--- src/rtl/mips_pkg.sv ---
// Shared definitions for the fetch stage: instruction field positions, fetch FSM encoding, defaults.
// No logic, so no latency or backpressure of its own.
package mips_pkg;

  localparam int OP_HI     = 31;
  localparam int OP_LO     = 26;
  localparam int RS_HI     = 25;
  localparam int RS_LO     = 21;
  localparam int RT_HI     = 20;
  localparam int RT_LO     = 16;
  localparam int RD_HI     = 15;
  localparam int RD_LO     = 11;
  localparam int SHAMT_HI  = 10;
  localparam int SHAMT_LO  = 6;
  localparam int FUNCT_HI  = 5;
  localparam int FUNCT_LO  = 0;
  localparam int IMM_HI    = 15;
  localparam int IMM_LO    = 0;
  localparam int TARGET_HI = 25;
  localparam int TARGET_LO = 0;

  localparam logic [31:0] HALT_WORD_DEF = 32'hFFFF_FFFF;
  localparam logic [31:0] RESET_PC_DEF  = 32'h0000_0000;

  typedef enum logic {
    RUN  = 1'b0,
    HALT = 1'b1
  } fetch_state_e;

endpackage

--- src/rtl/fetch_pc_unit_next_pc_sel.sv ---
// Next-PC target computation and priority mux (Jr > J/Jal > taken branch > pc+4).
// Purely combinational; no backpressure.
module next_pc_sel (
  input  logic [31:0] pc_plus4,
  input  logic [15:0] imm,
  input  logic [25:0] target,
  input  logic        Beq,
  input  logic        Bne,
  input  logic        J,
  input  logic        Jal,
  input  logic        Jr,
  input  logic        zero,
  input  logic [31:0] rs_data,
  output logic [31:0] next_pc,
  output logic        jr_misalign
);

  logic        br_taken;
  logic [31:0] br_offset;
  logic [31:0] br_target;
  logic [31:0] j_target;
  logic [31:0] jr_target;

  assign br_taken    = (Beq & zero) | (Bne & ~zero);
  assign br_offset   = {{14{imm[15]}}, imm, 2'b00};
  assign br_target   = pc_plus4 + br_offset;
  assign j_target    = {pc_plus4[31:28], target, 2'b00};
  // Low bits are dropped so the PC stays word-aligned; the caller records the fault.
  assign jr_target   = {rs_data[31:2], 2'b00};
  assign jr_misalign = Jr & (|rs_data[1:0]);

  always_comb begin
    next_pc = pc_plus4;
    if (Jr)
      next_pc = jr_target;
    else if (J || Jal)
      next_pc = j_target;
    else if (br_taken)
      next_pc = br_target;
  end

endmodule

--- src/rtl/fetch_pc_unit.sv ---
// Fetch stage: PC register, RUN/HALT FSM, retired counter and sticky Jr-misalign flag.
// PC updates one cycle after decode inputs; stall holds all state for that cycle.
module fetch_pc_unit
  import mips_pkg::*;
#(
  parameter logic [31:0] RESET_PC  = RESET_PC_DEF,
  parameter logic [31:0] HALT_WORD = HALT_WORD_DEF,
  parameter int          CNT_W     = 32
) (
  input  logic             clk,
  input  logic             reset,
  input  logic             stall,
  output logic [31:0]      imem_addr,
  input  logic [31:0]      imem_data,
  input  logic             Beq,
  input  logic             Bne,
  input  logic             J,
  input  logic             Jal,
  input  logic             Jr,
  input  logic             zero,
  input  logic [31:0]      rs_data,
  output logic [31:0]      pc,
  output logic [31:0]      pc_plus4,
  output logic [5:0]       op,
  output logic [5:0]       funct,
  output logic [4:0]       rs,
  output logic [4:0]       rt,
  output logic [4:0]       rd,
  output logic [4:0]       shamt,
  output logic [15:0]      imm,
  output logic             halted,
  output logic             misalign,
  output logic [CNT_W-1:0] retired
);

  localparam logic [CNT_W-1:0] CNT_ONE = {{(CNT_W-1){1'b0}}, 1'b1};

  fetch_state_e     state, state_nxt;
  logic [31:0]      pc_q, pc_nxt, sel_pc;
  logic [CNT_W-1:0] retired_q, retired_nxt;
  logic             misalign_q, misalign_nxt;
  logic             jr_misalign;

  assign pc        = pc_q;
  assign imem_addr = pc_q;
  assign pc_plus4  = pc_q + 32'd4;
  assign halted    = (state == HALT);
  assign misalign  = misalign_q;
  assign retired   = retired_q;

  assign op    = imem_data[OP_HI:OP_LO];
  assign rs    = imem_data[RS_HI:RS_LO];
  assign rt    = imem_data[RT_HI:RT_LO];
  assign rd    = imem_data[RD_HI:RD_LO];
  assign shamt = imem_data[SHAMT_HI:SHAMT_LO];
  assign funct = imem_data[FUNCT_HI:FUNCT_LO];
  assign imm   = imem_data[IMM_HI:IMM_LO];

  next_pc_sel u_next_pc_sel (
    .pc_plus4    (pc_plus4),
    .imm         (imem_data[IMM_HI:IMM_LO]),
    .target      (imem_data[TARGET_HI:TARGET_LO]),
    .Beq         (Beq),
    .Bne         (Bne),
    .J           (J),
    .Jal         (Jal),
    .Jr          (Jr),
    .zero        (zero),
    .rs_data     (rs_data),
    .next_pc     (sel_pc),
    .jr_misalign (jr_misalign)
  );

  always_ff @(posedge clk) begin
    if (reset) begin
      state      <= RUN;
      pc_q       <= RESET_PC;
      retired_q  <= '0;
      misalign_q <= 1'b0;
    end else begin
      state      <= state_nxt;
      pc_q       <= pc_nxt;
      retired_q  <= retired_nxt;
      misalign_q <= misalign_nxt;
    end
  end

  // The halt word itself neither retires nor redirects the PC.
  always_comb begin
    state_nxt    = state;
    pc_nxt       = pc_q;
    retired_nxt  = retired_q;
    misalign_nxt = misalign_q;
    if (state == RUN && !stall) begin
      if (imem_data == HALT_WORD) begin
        state_nxt = HALT;
      end else begin
        pc_nxt      = sel_pc;
        retired_nxt = retired_q + CNT_ONE;
        if (jr_misalign)
          misalign_nxt = 1'b1;
      end
    end
  end

endmodule

--- config.mk ---
export PLATFORM = ihp-sg13g2
export DESIGN_NAME = fetch_pc_unit
export DESIGN_NICKNAME = d
export VERILOG_FILES = /design/src/rtl/mips_pkg.sv /design/src/rtl/fetch_pc_unit_next_pc_sel.sv /design/src/rtl/fetch_pc_unit.sv
export SDC_FILE = /design/constraint.sdc
export NUM_CORES = 1
export LEC_CHECK = 0
export BUFFER_PORTS_ARGS = -buffer_cell sg13g2_buf_4
export CORE_ASPECT_RATIO = 0.75
export CORE_MARGIN = 20
export CORE_UTILIZATION = 49
export DETAILED_ROUTE_END_ITERATION = 12
export PLACE_DENSITY = 0.77
export SYNTH_ARGS = -nofsm -noshare
export SYNTH_HDL_FRONTEND = slang
export SYNTH_SLANG_ARGS = --single-unit
--- constraint.sdc ---
create_clock -name clk -period 2.4 [get_ports clk]
set_input_delay 0.36 -clock clk [delete_from_list [all_inputs] [get_ports clk]]
set_output_delay 0.36 -clock clk [all_outputs]
set_load 0.01 [all_outputs]
Word level (Yosys, flattened, before mapping)
Index checks and enable logic that the tools add are counted.
Widths: inputs -> output; s select.
Storage, ports and cells
  memories kept: 0
  bits in latches: 0
  bits in registers: 66
  bits of input ports: 73
  logic and storage cells: 25
  bits in read-only memories: 0
  memory bits (writable): 0
  output and inout port bits: 178
Cells by class
  reduce and logical (&&, ||, !) cells: 7
  multipliers: 0
  equal/unequal tests: 1
  divide/modulo/power cells: 0
  bitwise operators: 7
  order comparisons: 0
  $add $sub $neg: 3
  muxes and demuxes: 3
  shift operators: 0
Operators by type and width (number)
  $mux 32: 3
  $add 32x1->32 const B: 1
  $add 32x3->32 const B: 1
  $add 32x32->32: 1
  $eq 32x32->1 const B: 1
  $reduce_and 2->1: 2
  $and 1x1->1: 3
  $not 1->1: 3
  $reduce_and 3->1: 1
  $reduce_or 2->1: 1
  $logic_and 1x1->1: 1
  $logic_not 1->1: 1
  $logic_or 1x1->1: 1
  $or 1x1->1: 1

Logic depth before layout (Yosys ltp)
Gate-level depths: netlist of run 1.
  depth in word-level cells: 6
  depth in mapped cells: 18
  depth with buffers taken out: 13

Cells and area by module
From an unflattened synthesis of run 1, not the netlist that was laid out.
Second synthesis, totals
  cells, all modules: 939
  area, all modules: 11693.1 um^2
Modules (own cells, without submodules)
  fetch_pc_unit: seq. area each 3233.3 um^2, cells each 524, times used 1, area an instance 7488.0 um^2
  next_pc_sel: seq. area each 0.0 um^2, cells each 415, times used 1, area an instance 4205.1 um^2

Worst setup path before layout of run 1
OpenSTA, ideal clock, no wires.
  path kind: register -> register
  start point: register pc_q[3], in the netlist imem_addr[3]
  end point: register pc_q[26], in the netlist imem_addr[26]
  path buffers: 3
  library setup time: 135 ps
  clock period less this slack: 2532 ps
  stages on the path, launching flop included: 16
  data required time: 2265 ps
  path slack: -132 ps
  arrival time: 2397 ps
  path through: dfrbpq_1 > buf_16 > nand4_1 > buf_2 > nor3_1 > mux2_1 > a221oi_1 > or2_1 > o21ai_1 > a221oi_1 > buf_4 > o21ai_1 > a221oi_1 > mux2_1 > mux2_1 > nor4_2
On the way
  word-level cells in the longest chain between the ends: 5
Ends and longest elaborated chain
  start, declared: line fetch_pc_unit.sv:39  | logic [31:0] pc_q, pc_nxt, sel_pc;
  start signal, assigned: line fetch_pc_unit.sv:82  | pc_q <= pc_nxt;
  $add 32x3->32 (*): line fetch_pc_unit.sv:46  | assign pc_plus4 = pc_q + 32'd4;
  $add 32x32->32: line fetch_pc_unit_next_pc_sel.sv:26  | assign br_target = pc_plus4 + br_offset;
  $mux 32 (*): line fetch_pc_unit_next_pc_sel.sv:38  | else if (br_taken)
  $mux 32 (*): line fetch_pc_unit_next_pc_sel.sv:36  | else if (J || Jal)
  $mux 32 (*): line fetch_pc_unit_next_pc_sel.sv:34  | if (Jr)
Mark *: on every way between the ends. The rest lies on a longest branch, timed or not.
A chain may end at the register's enable or synchronous reset.

Worst setup path after layout of run 1
  start point: register pc_q[2], in the netlist imem_addr[2]
  end point: register pc_q[25], in the netlist imem_addr[25]
Same word-level chain as after synthesis.

==> results of run 1 <==
cell families (layout without fill, tap and decap cells):
logic type / count (synthesis) / after routing / synth area share, %
other cells: 2 / 70 / 0.1163
simple gates: 432 / 432 / 31.42
xor+xnor: 67 / 67 / 7.793
buf+inv: 232 / 525 / 14.38
compound gates: 198 / 198 / 16.19
mux: 32 / 32 / 4.973
flops: 64 / 64 / 25.13
layer usage:
layer,up-vias,global-route usage (%)
Metal4,7,0.2817
Metal5,-,0
Metal1,4143,-
Metal3,330,21.38
Metal2,3755,29.55
metrics by stage:
step | utilization [%] | hold WS (ns) | cells | worst slack [ns]
after floorplan | - | 0.3057 | 1095 | -0.009284
after global placement | 67.26 | 0.3134 | 1332 | -0.08468
after detailed placement | 67.26 | 0.3236 | 1332 | -0.1383
after CTS | 70.99 | 0.2042 | 1362 | 0.0006508
after global routing | 72.33 | 0.2067 | 1388 | -0.1921
final | 72.33 | 0.2266 | 1388 | -0.1037
flip-flops by register name, indices dropped and copies added, names as in the netlist:
register	cells
misalign	1
halted	1
retired	32
imem_addr	30
area by class of cell:
class	instances	area share, %
multi-input cells	729	43.54
repair buffers	449	29.58
flip-flops and latches	64	17.89
clock buffers	17	4.259
tie cells	70	2.888
inverters	59	1.836
timing repair:
action | in CTS | in global routing
pin swaps | 14 | 42
setup buffers | 13 | 28
gates resized for setup | 12 | 31
setup endpoints to repair | 17 | 23
power breakdown:
| group | total, W | switching (W) | internal, W |
|---|---|---|---|
| registers | 0.00153 | 0.0000374 | 0.00149 |
| logic | 0.000886 | 0.000463 | 0.000422 |
| clock network | 0.00141 | 0.000417 | 0.000996 |
| total | 0.00383 | 0.000917 | 0.00291 |
worst max-delay path, delay by kind of cell (launching register included):
kind	cells	cell delay, ns
and+or+nand+nor	7	1.06
AOI/OAI and AO/OA	4	0.57
buffers and inverters	4	0.37
DFF	1	0.21
muxes	1	0.16
worst paths after layout:
path                                  start                         end  depth (start not counted)
hold reg to reg    retired[31]$_SDFFE_PP0P_    retired[31]$_SDFFE_PP0P_                          2
hold / removal                        reset    retired[31]$_SDFFE_PP0P_                          2
setup / recovery  imem_addr[2]$_SDFFE_PP0P_  imem_addr[25]$_SDFFE_PP0P_                         16
setup reg to reg  imem_addr[2]$_SDFFE_PP0P_  imem_addr[25]$_SDFFE_PP0P_                         16
cells in the final DEF (no fill, tap or decap), types with 16 or more instances in the layout:
cell and instances:
buf_4 250, buf_1 175, nor2_1 102, o21ai_1 83
nand2_1 79, tiehi 64, inv_1 58, dfrbpq_1 57
a21oi_1 55, xnor2_1 49, nand3_1 41, nor3_1 41
mux2_1 30, nand4_1 27, a221oi_1 27, and2_1 25
nor2b_1 19, a22oi_1 19, xor2_1 18, buf_2 18
buf_16 16
==> impl_metrics.tcl, run 1 <==
set metrics [dict create \
    outcome "complete, but fails checks" \
    cp_common_cell "buf_8" \
    synth_cell_types 40 \
    critPathCaptureType "register" \
    powerDensity_nw_per_um2 217.6 \
    cts_tree "built" \
    start_util_pct 51.31 \
    diodes 0 \
    yosysTopAreaCellShare_pct 25.13 \
    ant_nets 0 \
    yosys_warnings 1 \
    ys_seq_area_share_pct 25.13 \
    period_minus_slack_ns 2.504 \
    cts_made_buffers 17 \
    slowest_stage "or4_1" \
    coreArea_um2 24320 \
    grt_pass1_vias 8104 \
    synth_most_common_cell "buf_1" \
    die_w_um 224.3 \
    wl_metal4_um 1913 \
    wl_metal2_um 18510 \
    clock_path_buffers 2 \
    row_count 35 \
    syn_area_per_cell_um2 12.15 \
    max_stage_delay_ns 0.26 \
    power.total_w 0.003829 \
    antenna_found_initial 0 \
    drc 0 \
    final_hold_viol_count 0 \
    post-route-period-util_pct 104.3 \
    vias_per_cell 5.933 \
    rrSetupSlack_ns -0.10 \
    clock_latency_ns 0.30 \
    fin_area_um2 17590 \
    nets 1463 \
    final.fill_count 1190 \
    dr.max_layer_used "Metal5" \
    path_clk_slew_ns 0.03 \
    grt_pass1_wl_um 57610 \
    cts_hold_buf 0 \
    cts-root-buf "buf_8" \
    syn_inst 1027 \
    max_freq_ghz 0.3994 \
    timing.final.max_slew_violations 0 \
    first_iter_violations 548 \
    violations "max-fanout violations, negative setup slack" \
    drive_gt1_share_pct 24.21 \
    io_pins 251 \
    routed-via-count 8235 \
    wl_per_cell_um 27.95 \
    seq_area_um2 3148 \
    grt_max_degree 17 \
    drt_first_pass_iters 5 \
    crit_chain "buf_8 > and4_2 > nand3_1 > a22oi_1 > nor3_2 > or4_1 > o21ai_1 > a221oi_1 > buf_8 > buf_8 > or3_2 > buf_2 > nor2_2 > o21ai_1 > mux2_1 > nor4_2" \
    clock-sinks 64 \
    tns_ns -0.3731 \
    cp_max_fo 5 \
    area_growth_pct 40.97 \
    yosys.area.top_type "dfrbpq_1" \
    netlist_top_cells_count "147 x buf_1, 106 x nor2_1, 83 x o21ai_1, 80 x nand2_1, 64 x dfrbpq_1" \
    skew_ns 0.008103 \
    setup_ws_ns -0.1037 \
    peakVddDrop_v 0.01072 \
    synth-seq-cells 64 \
    gp_congestion 0.6166 \
    maxCapViolations 0 \
    dieArea_um2 39970 \
    grt_setup_unrepaired "true" \
    routed_wl_um 38800 \
    htree_levels 4 \
    critPathKind "reg2reg" \
    finalSetupViolCount 9 \
    leakage_nw 554.9 \
    cp-start-kind "register" \
    place_area_um2 16360 \
    tightest_slew_ns 0.3785 \
    arrival_ns 2.66 \
    dr_wl_metal3_um 18350 \
    maxSlewHeadroom_pct 84.90 \
    globalRouteOverflowTotal 0 \
    portBuffers 244 \
    hold_path.class "in2reg" \
    grt_usage_pct 12.56 \
    netlist_area_um2 12480 \
    worst-endpoint-required_ns 2.55 \
    taps 0 \
    die_y_um 178.2 \
    hpwl_um 31520 \
    multi_input_area_um2 7660 \
    ys_top_cells_by_area "dfrbpq_1 25%, buf_1 8.5%, nor2_1 6.2%" \
    drv_fanout 1 \
    synth_flop_cell "dfrbpq_1" \
]
Power figures use the tool's default switching activity.
==> run 2: changes to the inputs <==
Settings changed: RECOVER_POWER from default to 25.
==> run 2 against run 1 <==
Net effect: the run still ends with max-fanout violations, negative setup slack unresolved; count of clock-buffer cells in the layout is the same; critical path depth is the same; final cell count is the same; hold slack lost 0.00078 ns; register-to-register slack is essentially flat.
==> impl_metrics.tcl, run 2 (same netlist as run 1, synthesis figures left out) <==
set metrics [dict create \
    max_freq_ghz 0.3972 \
    critPathCaptureType "register" \
    arrival_ns 2.67 \
    clock_path_buffers 2 \
    row_count 35 \
    seq_area_um2 3148 \
    clock_latency_ns 0.30 \
    wl_per_cell_um 28.04 \
    largest_reg_flops 32 \
    grt_setup_unrepaired "true" \
    clock-sinks 64 \
    die_y_um 178.2 \
    final_hold_viol_count 0 \
    dieArea_um2 39970 \
    final_common_cell "buf_1" \
    finalSetupViolCount 9 \
    leakage_nw 560.1 \
    cts_tree "built" \
    start_util_pct 51.31 \
    antenna_found_initial 0 \
    fin_area_um2 17310 \
    outcome "complete, but fails checks" \
    cp_max_fo 5 \
    setup_ws_ns -0.1174 \
    period_minus_slack_ns 2.517 \
    htree_levels 4 \
    grt_pass1_vias 8104 \
    worst-endpoint-required_ns 2.56 \
    diodes 0 \
    portBuffers 244 \
    drive_gt1_share_pct 20.32 \
    multi_input_area_um2 7660 \
    critPathKind "reg2reg" \
    cp-start-kind "register" \
    peakVddDrop_v 0.01080 \
    maxSlewHeadroom_pct 84.93 \
    globalRouteOverflowTotal 0 \
    skew_ns 0.007560 \
    crit_path_end "imem_addr[25]$_SDFFE_PP0P_" \
    drc 0 \
    drv_fanout 1 \
    cts-root-buf "buf_8" \
    area_growth_pct 38.70 \
    tns_ns -0.4685 \
    dr_wl_metal3_um 18440 \
    nets 1463 \
    grt_pass1_wl_um 57610 \
    violations "max-fanout violations, negative setup slack" \
    post-route-period-util_pct 104.9 \
    post-route-util_pct 71.17 \
    vias_per_cell 5.968 \
    worst_r2r_path_depth 16 \
    r2r_end "imem_addr[25]$_SDFFE_PP0P_" \
    tightest_slew_ns 0.3778 \
    drt_first_pass_iters 5 \
    first_iter_violations 587 \
    final_cell_mix "214 x buf_1, 196 x buf_4, 102 x nor2_1, 83 x o21ai_1, 79 x nand2_1" \
    timing.final.max_slew_violations 0 \
    hpwl_um 31520 \
    powerDensity_nw_per_um2 220.5 \
    cts_made_buffers 17 \
    path_clk_slew_ns 0.03 \
    r2r_start "imem_addr[2]$_SDFFE_PP0P_" \
    final.fill_count 1220 \
    wl_metal4_um 1793 \
    ant_nets 0 \
    io_pins 251 \
    routed_wl_um 38920 \
    taps 0 \
    die_w_um 224.3 \
    rrSetupSlack_ns -0.12 \
    startpoint "imem_addr[2]$_SDFFE_PP0P_" \
    place_area_um2 16360 \
    grt_usage_pct 12.56 \
    wl_metal2_um 18650 \
    grt_max_degree 17 \
    hold_path.class "in2reg" \
    maxCapViolations 0 \
    coreArea_um2 24320 \
    routed-via-count 8283 \
    gp_congestion 0.6166 \
    power.total_w 0.003816 \
]
==> run 2: changes by cell type in the layout (fill, tap and decap cells not counted), sizes merged <==
cell	delta
buf	-15
dlygate4sd2	+15
==> run 2: metrics by stage <==
stage / hold WS, ns / setup WS (ns) / cells
3_5_place_dp: 0.3236 / -0.1383 / 1332
5_1_grt: 0.2067 / -0.1921 / 1388
3_3_place_gp: 0.3134 / -0.08468 / 1332
4_1_cts: 0.2042 / 0.0006508 / 1362
2_1_floorplan: 0.3057 / -0.009284 / 1095
6_report: 0.2258 / -0.1174 / 1388
==> run 2: critical path, stage by stage (launching register included) <==
cell      delay [ns]
dfrbpq_2        0.21
buf_8           0.08
and4_2          0.17
nand3_1         0.16
a22oi_1         0.21
nor3_2          0.07
or4_1           0.26
o21ai_1         0.15
a221oi_1        0.14
buf_8           0.12
buf_8           0.07
or3_2           0.22
buf_2           0.10
nor2_2          0.06
o21ai_1         0.07
mux2_1          0.16
nor4_2          0.13
==> run 2: worst min-delay path by stage <==
stage,slack [ns],depth (start not counted),from,end
final,0.23,2,reset,retired[31]$_SDFFE_PP0P_
after global routing,0.21,2,reset,retired[31]$_SDFFE_PP0P_
after CTS,0.20,2,reset,retired[30]$_SDFFE_PP0P_
after detailed placement,0.32,2,misalign$_SDFFE_PP0P_,misalign$_SDFFE_PP0P_
after global placement,0.31,2,misalign$_SDFFE_PP0P_,misalign$_SDFFE_PP0P_
after floorplan,0.31,2,misalign$_SDFFE_PP0P_,misalign$_SDFFE_PP0P_
==> run 2: per-layer routing <==
layer   GRT usage [%]  part of all wire (%)
Metal2          29.55                    48
Metal3          21.38                    47
Metal4         0.2817                   4.6
Metal5              0                 0.085
==> run 2: layout make-up <==
| type | instances | share of cell area [%] |
|---|---|---|
| tie | 70 | 2.935 |
| timing repair buffer | 449 | 28.43 |
| clock buffer | 17 | 4.329 |
| inverter | 59 | 1.866 |
| sequential | 64 | 18.19 |
| multi-input combinational | 729 | 44.26 |
==> run 2: timing repair <==
action | CTS | global route
gates resized for setup | 12 | 31
setup buffers | 13 | 28
endpoints found under the setup margin | 17 | 23
hold buffers | 0 | 0
pin swaps | 14 | 42
==> run 2: power by group <==
| group | internal, W | switching, W |
|---|---|---|
| combinational | 0.000405 | 0.000462 |
| clock | 0.000996 | 0.000423 |
| sequential | 0.00149 | 0.0000368 |
==> run 3: changes to the inputs <==
Settings changed: CORE_ASPECT_RATIO 0.75 to 0.5, REMOVE_ABC_BUFFERS from default to 1.
==> run 3 against run 2 <==
Net effect: the run still ends with max-fanout violations, negative setup slack unresolved; register-to-register slack lost 0.09 ns; largest cell class unchanged; critical path type unchanged; count of clock-buffer cells in the layout is the same; sequential power is essentially flat; first-iteration DRC count grew 38%; fmax shrank 3.6%; sequential cell count is the same.
==> impl_metrics.tcl, run 3 (same netlist as run 1, synthesis figures left out) <==
set metrics [dict create \
    outcome "complete, but fails checks" \
    violations "max-fanout violations, negative setup slack" \
    worst-endpoint-required_ns 2.51 \
    ant_nets 0 \
    drc 0 \
    clock_path_buffers 2 \
    maxSlewHeadroom_pct 83.93 \
    place_area_um2 16630 \
    antenna_found_initial 0 \
    nets 1527 \
    skew_ns 0.01061 \
    critPathCaptureType "register" \
    vias_per_cell 6.137 \
    max_freq_ghz 0.3830 \
    start_util_pct 50.57 \
    hpwl_um 32180 \
    grt_max_degree 17 \
    leakage_nw 566.5 \
    dieArea_um2 40610 \
    clock_latency_ns 0.30 \
    taps 0 \
    post-route-period-util_pct 108.8 \
    coreArea_um2 24680 \
    cp-start-kind "register" \
    clock-sinks 64 \
    drt_first_pass_iters 5 \
    dr_wl_metal3_um 16120 \
    grt_pass1_vias 8458 \
    grt_pass1_wl_um 60320 \
    period_minus_slack_ns 2.611 \
    max_stage_delay_ns 0.26 \
    tightest_slew_ns 0.4030 \
    grt_setup_unrepaired "true" \
    area_growth_pct 43.31 \
    cts_made_buffers 17 \
    cp_max_fo 5 \
    timing.final.max_slew_violations 0 \
    cts_tree "built" \
    path_clk_slew_ns 0.03 \
    routed-via-count 8911 \
    powerDensity_nw_per_um2 216.6 \
    routed_wl_um 41150 \
    arrival_ns 2.72 \
    die_y_um 152.8 \
    crit_chain "buf_8 > and4_2 > nand3_1 > buf_1 > a22oi_1 > nor2_2 > or4_1 > o21ai_1 > a221oi_1 > buf_2 > buf_1 > nor2_2 > buf_2 > xnor2_1 > a21oi_1 > nand3b_1 > a221oi_1" \
    final_common_cell "buf_1" \
    wl_metal2_um 21740 \
    slowest_stage "or4_1" \
    worst_r2r_path_depth 17 \
    grt_usage_pct 12.77 \
    globalRouteOverflowTotal 0 \
    rrSetupSlack_ns -0.21 \
    portBuffers 244 \
    holdPathStages 2 \
    maxCapViolations 0 \
    peakVddDrop_v 0.005726 \
    die_w_um 265.7 \
    final_cell_mix "264 x buf_1, 197 x buf_4, 102 x nor2_1, 83 x o21ai_1, 79 x nand2_1" \
    r2r_start "imem_addr[5]$_SDFFE_PP0P_" \
    io_pins 251 \
    wl_per_cell_um 28.34 \
    cp_num_buf_inv 5 \
    setup_ws_ns -0.2107 \
    fin_area_um2 17880 \
    final_hold_viol_count 0 \
    gp_congestion 0.5645 \
    post-route-util_pct 72.47 \
    row_count 29 \
    htree_levels 4 \
    drive_gt1_share_pct 20.45 \
    finalSetupViolCount 15 \
    hold_slack_ns 0.2505 \
    largest_reg_flops 32 \
    tns_ns -1.847 \
    wl_metal4_um 3109 \
    diodes 0 \
    critPathTopFamily "simple AND/OR/NAND/NOR gates" \
    hold_start "reset" \
    first_iter_violations 808 \
    cts-root-buf "buf_8" \
    critPathKind "reg2reg" \
    hold_path.class "in2reg" \
    r2r_end "imem_addr[18]$_SDFFE_PP0P_" \
    whs_endpoint "imem_addr[20]$_SDFFE_PP0P_" \
    drv_fanout 1 \
]
[run 3: changes by cell type in the layout (fill, tap and decap cells not counted), moves of 2 or more]
cell      change
inv_2         +2
nor3_2        +2
dfrbpq_1      +4
buf_8         +3
nor3_1        -2
buf_2        +10
inv_1         -2
buf_1        +50
dfrbpq_2      -4
nor4_2        +2
nor4_1        -2
[run 3: worst max-delay path by stage]
stage | from | end | slack, ns | cells after the start
floorplan | imem_data[29] | retired[26]$_SDFFE_PP0P_ | -0.80 | 12
global placement | imem_data[0] | imem_addr[25]$_SDFFE_PP0P_ | -0.07 | 16
detailed placement | imem_data[0] | imem_addr[25]$_SDFFE_PP0P_ | -0.17 | 16
CTS | imem_addr[7]$_SDFFE_PP0P_ | imem_addr[23]$_SDFFE_PP0P_ | -0.03 | 17
global route | imem_addr[2]$_SDFFE_PP0P_ | imem_addr[30]$_SDFFE_PP0P_ | -0.30 | 18
finish | imem_addr[5]$_SDFFE_PP0P_ | imem_addr[18]$_SDFFE_PP0P_ | -0.21 | 17
[run 3: final cells by class]
type / count / area, µm²
inverters: 59 / 326.6
clock buffers: 17 / 749.3
tie cells: 70 / 508.0
repair buffers: 513 / 5460
fillers: 1139 / 6793
flip-flops and latches: 64 / 3141
multi-input cells: 729 / 7700
[run 3: power breakdown]
part	switching, W	total [W]	internal, W
clock network	0.000435	0.00143	0.000996
logic	0.000494	0.000917	0.000423
registers	0.0000332	0.00152	0.00149
[run 3: per-stage QoR]
stage	worst slack, ns	power, W	instances
5_1_grt	-0.3038	0.004011	1452
3_3_place_gp	-0.06801	0.002362	1375
4_1_cts	-0.03390	0.003861	1434
3_5_place_dp	-0.1652	0.002385	1375
6_report	-0.2107	0.003873	1452
2_1_floorplan	-0.7957	0.001892	922
[run 3: metal layers]
metal   GRT usage (%)  part of all wire (%)  up-vias
Metal5        0.07718                  0.45        -
Metal4         0.5423                   7.6       27
Metal3          18.60                    39      562
Metal2          33.42                    53     4033
Metal1              -                     -     4289
[run 3: worst register-to-register path, stage delays in order, from the launching register on]
cell and delay, ns:
dfrbpq_2 0.19, buf_8 0.08, and4_2 0.24, nand3_1 0.12, buf_1 0.10, a22oi_1 0.16, nor2_2 0.08, or4_1 0.26
o21ai_1 0.15, a221oi_1 0.11, buf_2 0.12, buf_1 0.08, nor2_2 0.07, buf_2 0.09, xnor2_1 0.11, a21oi_1 0.10
nand3b_1 0.12, a221oi_1 0.25
[run 3: repair_timing]
item,CTS,global route
setup endpoints to repair,19,27
hold buffers,0,0
gates resized for setup,28,32
pin swaps,33,44
hold endpoints to repair,0,0
setup buffers,42,22
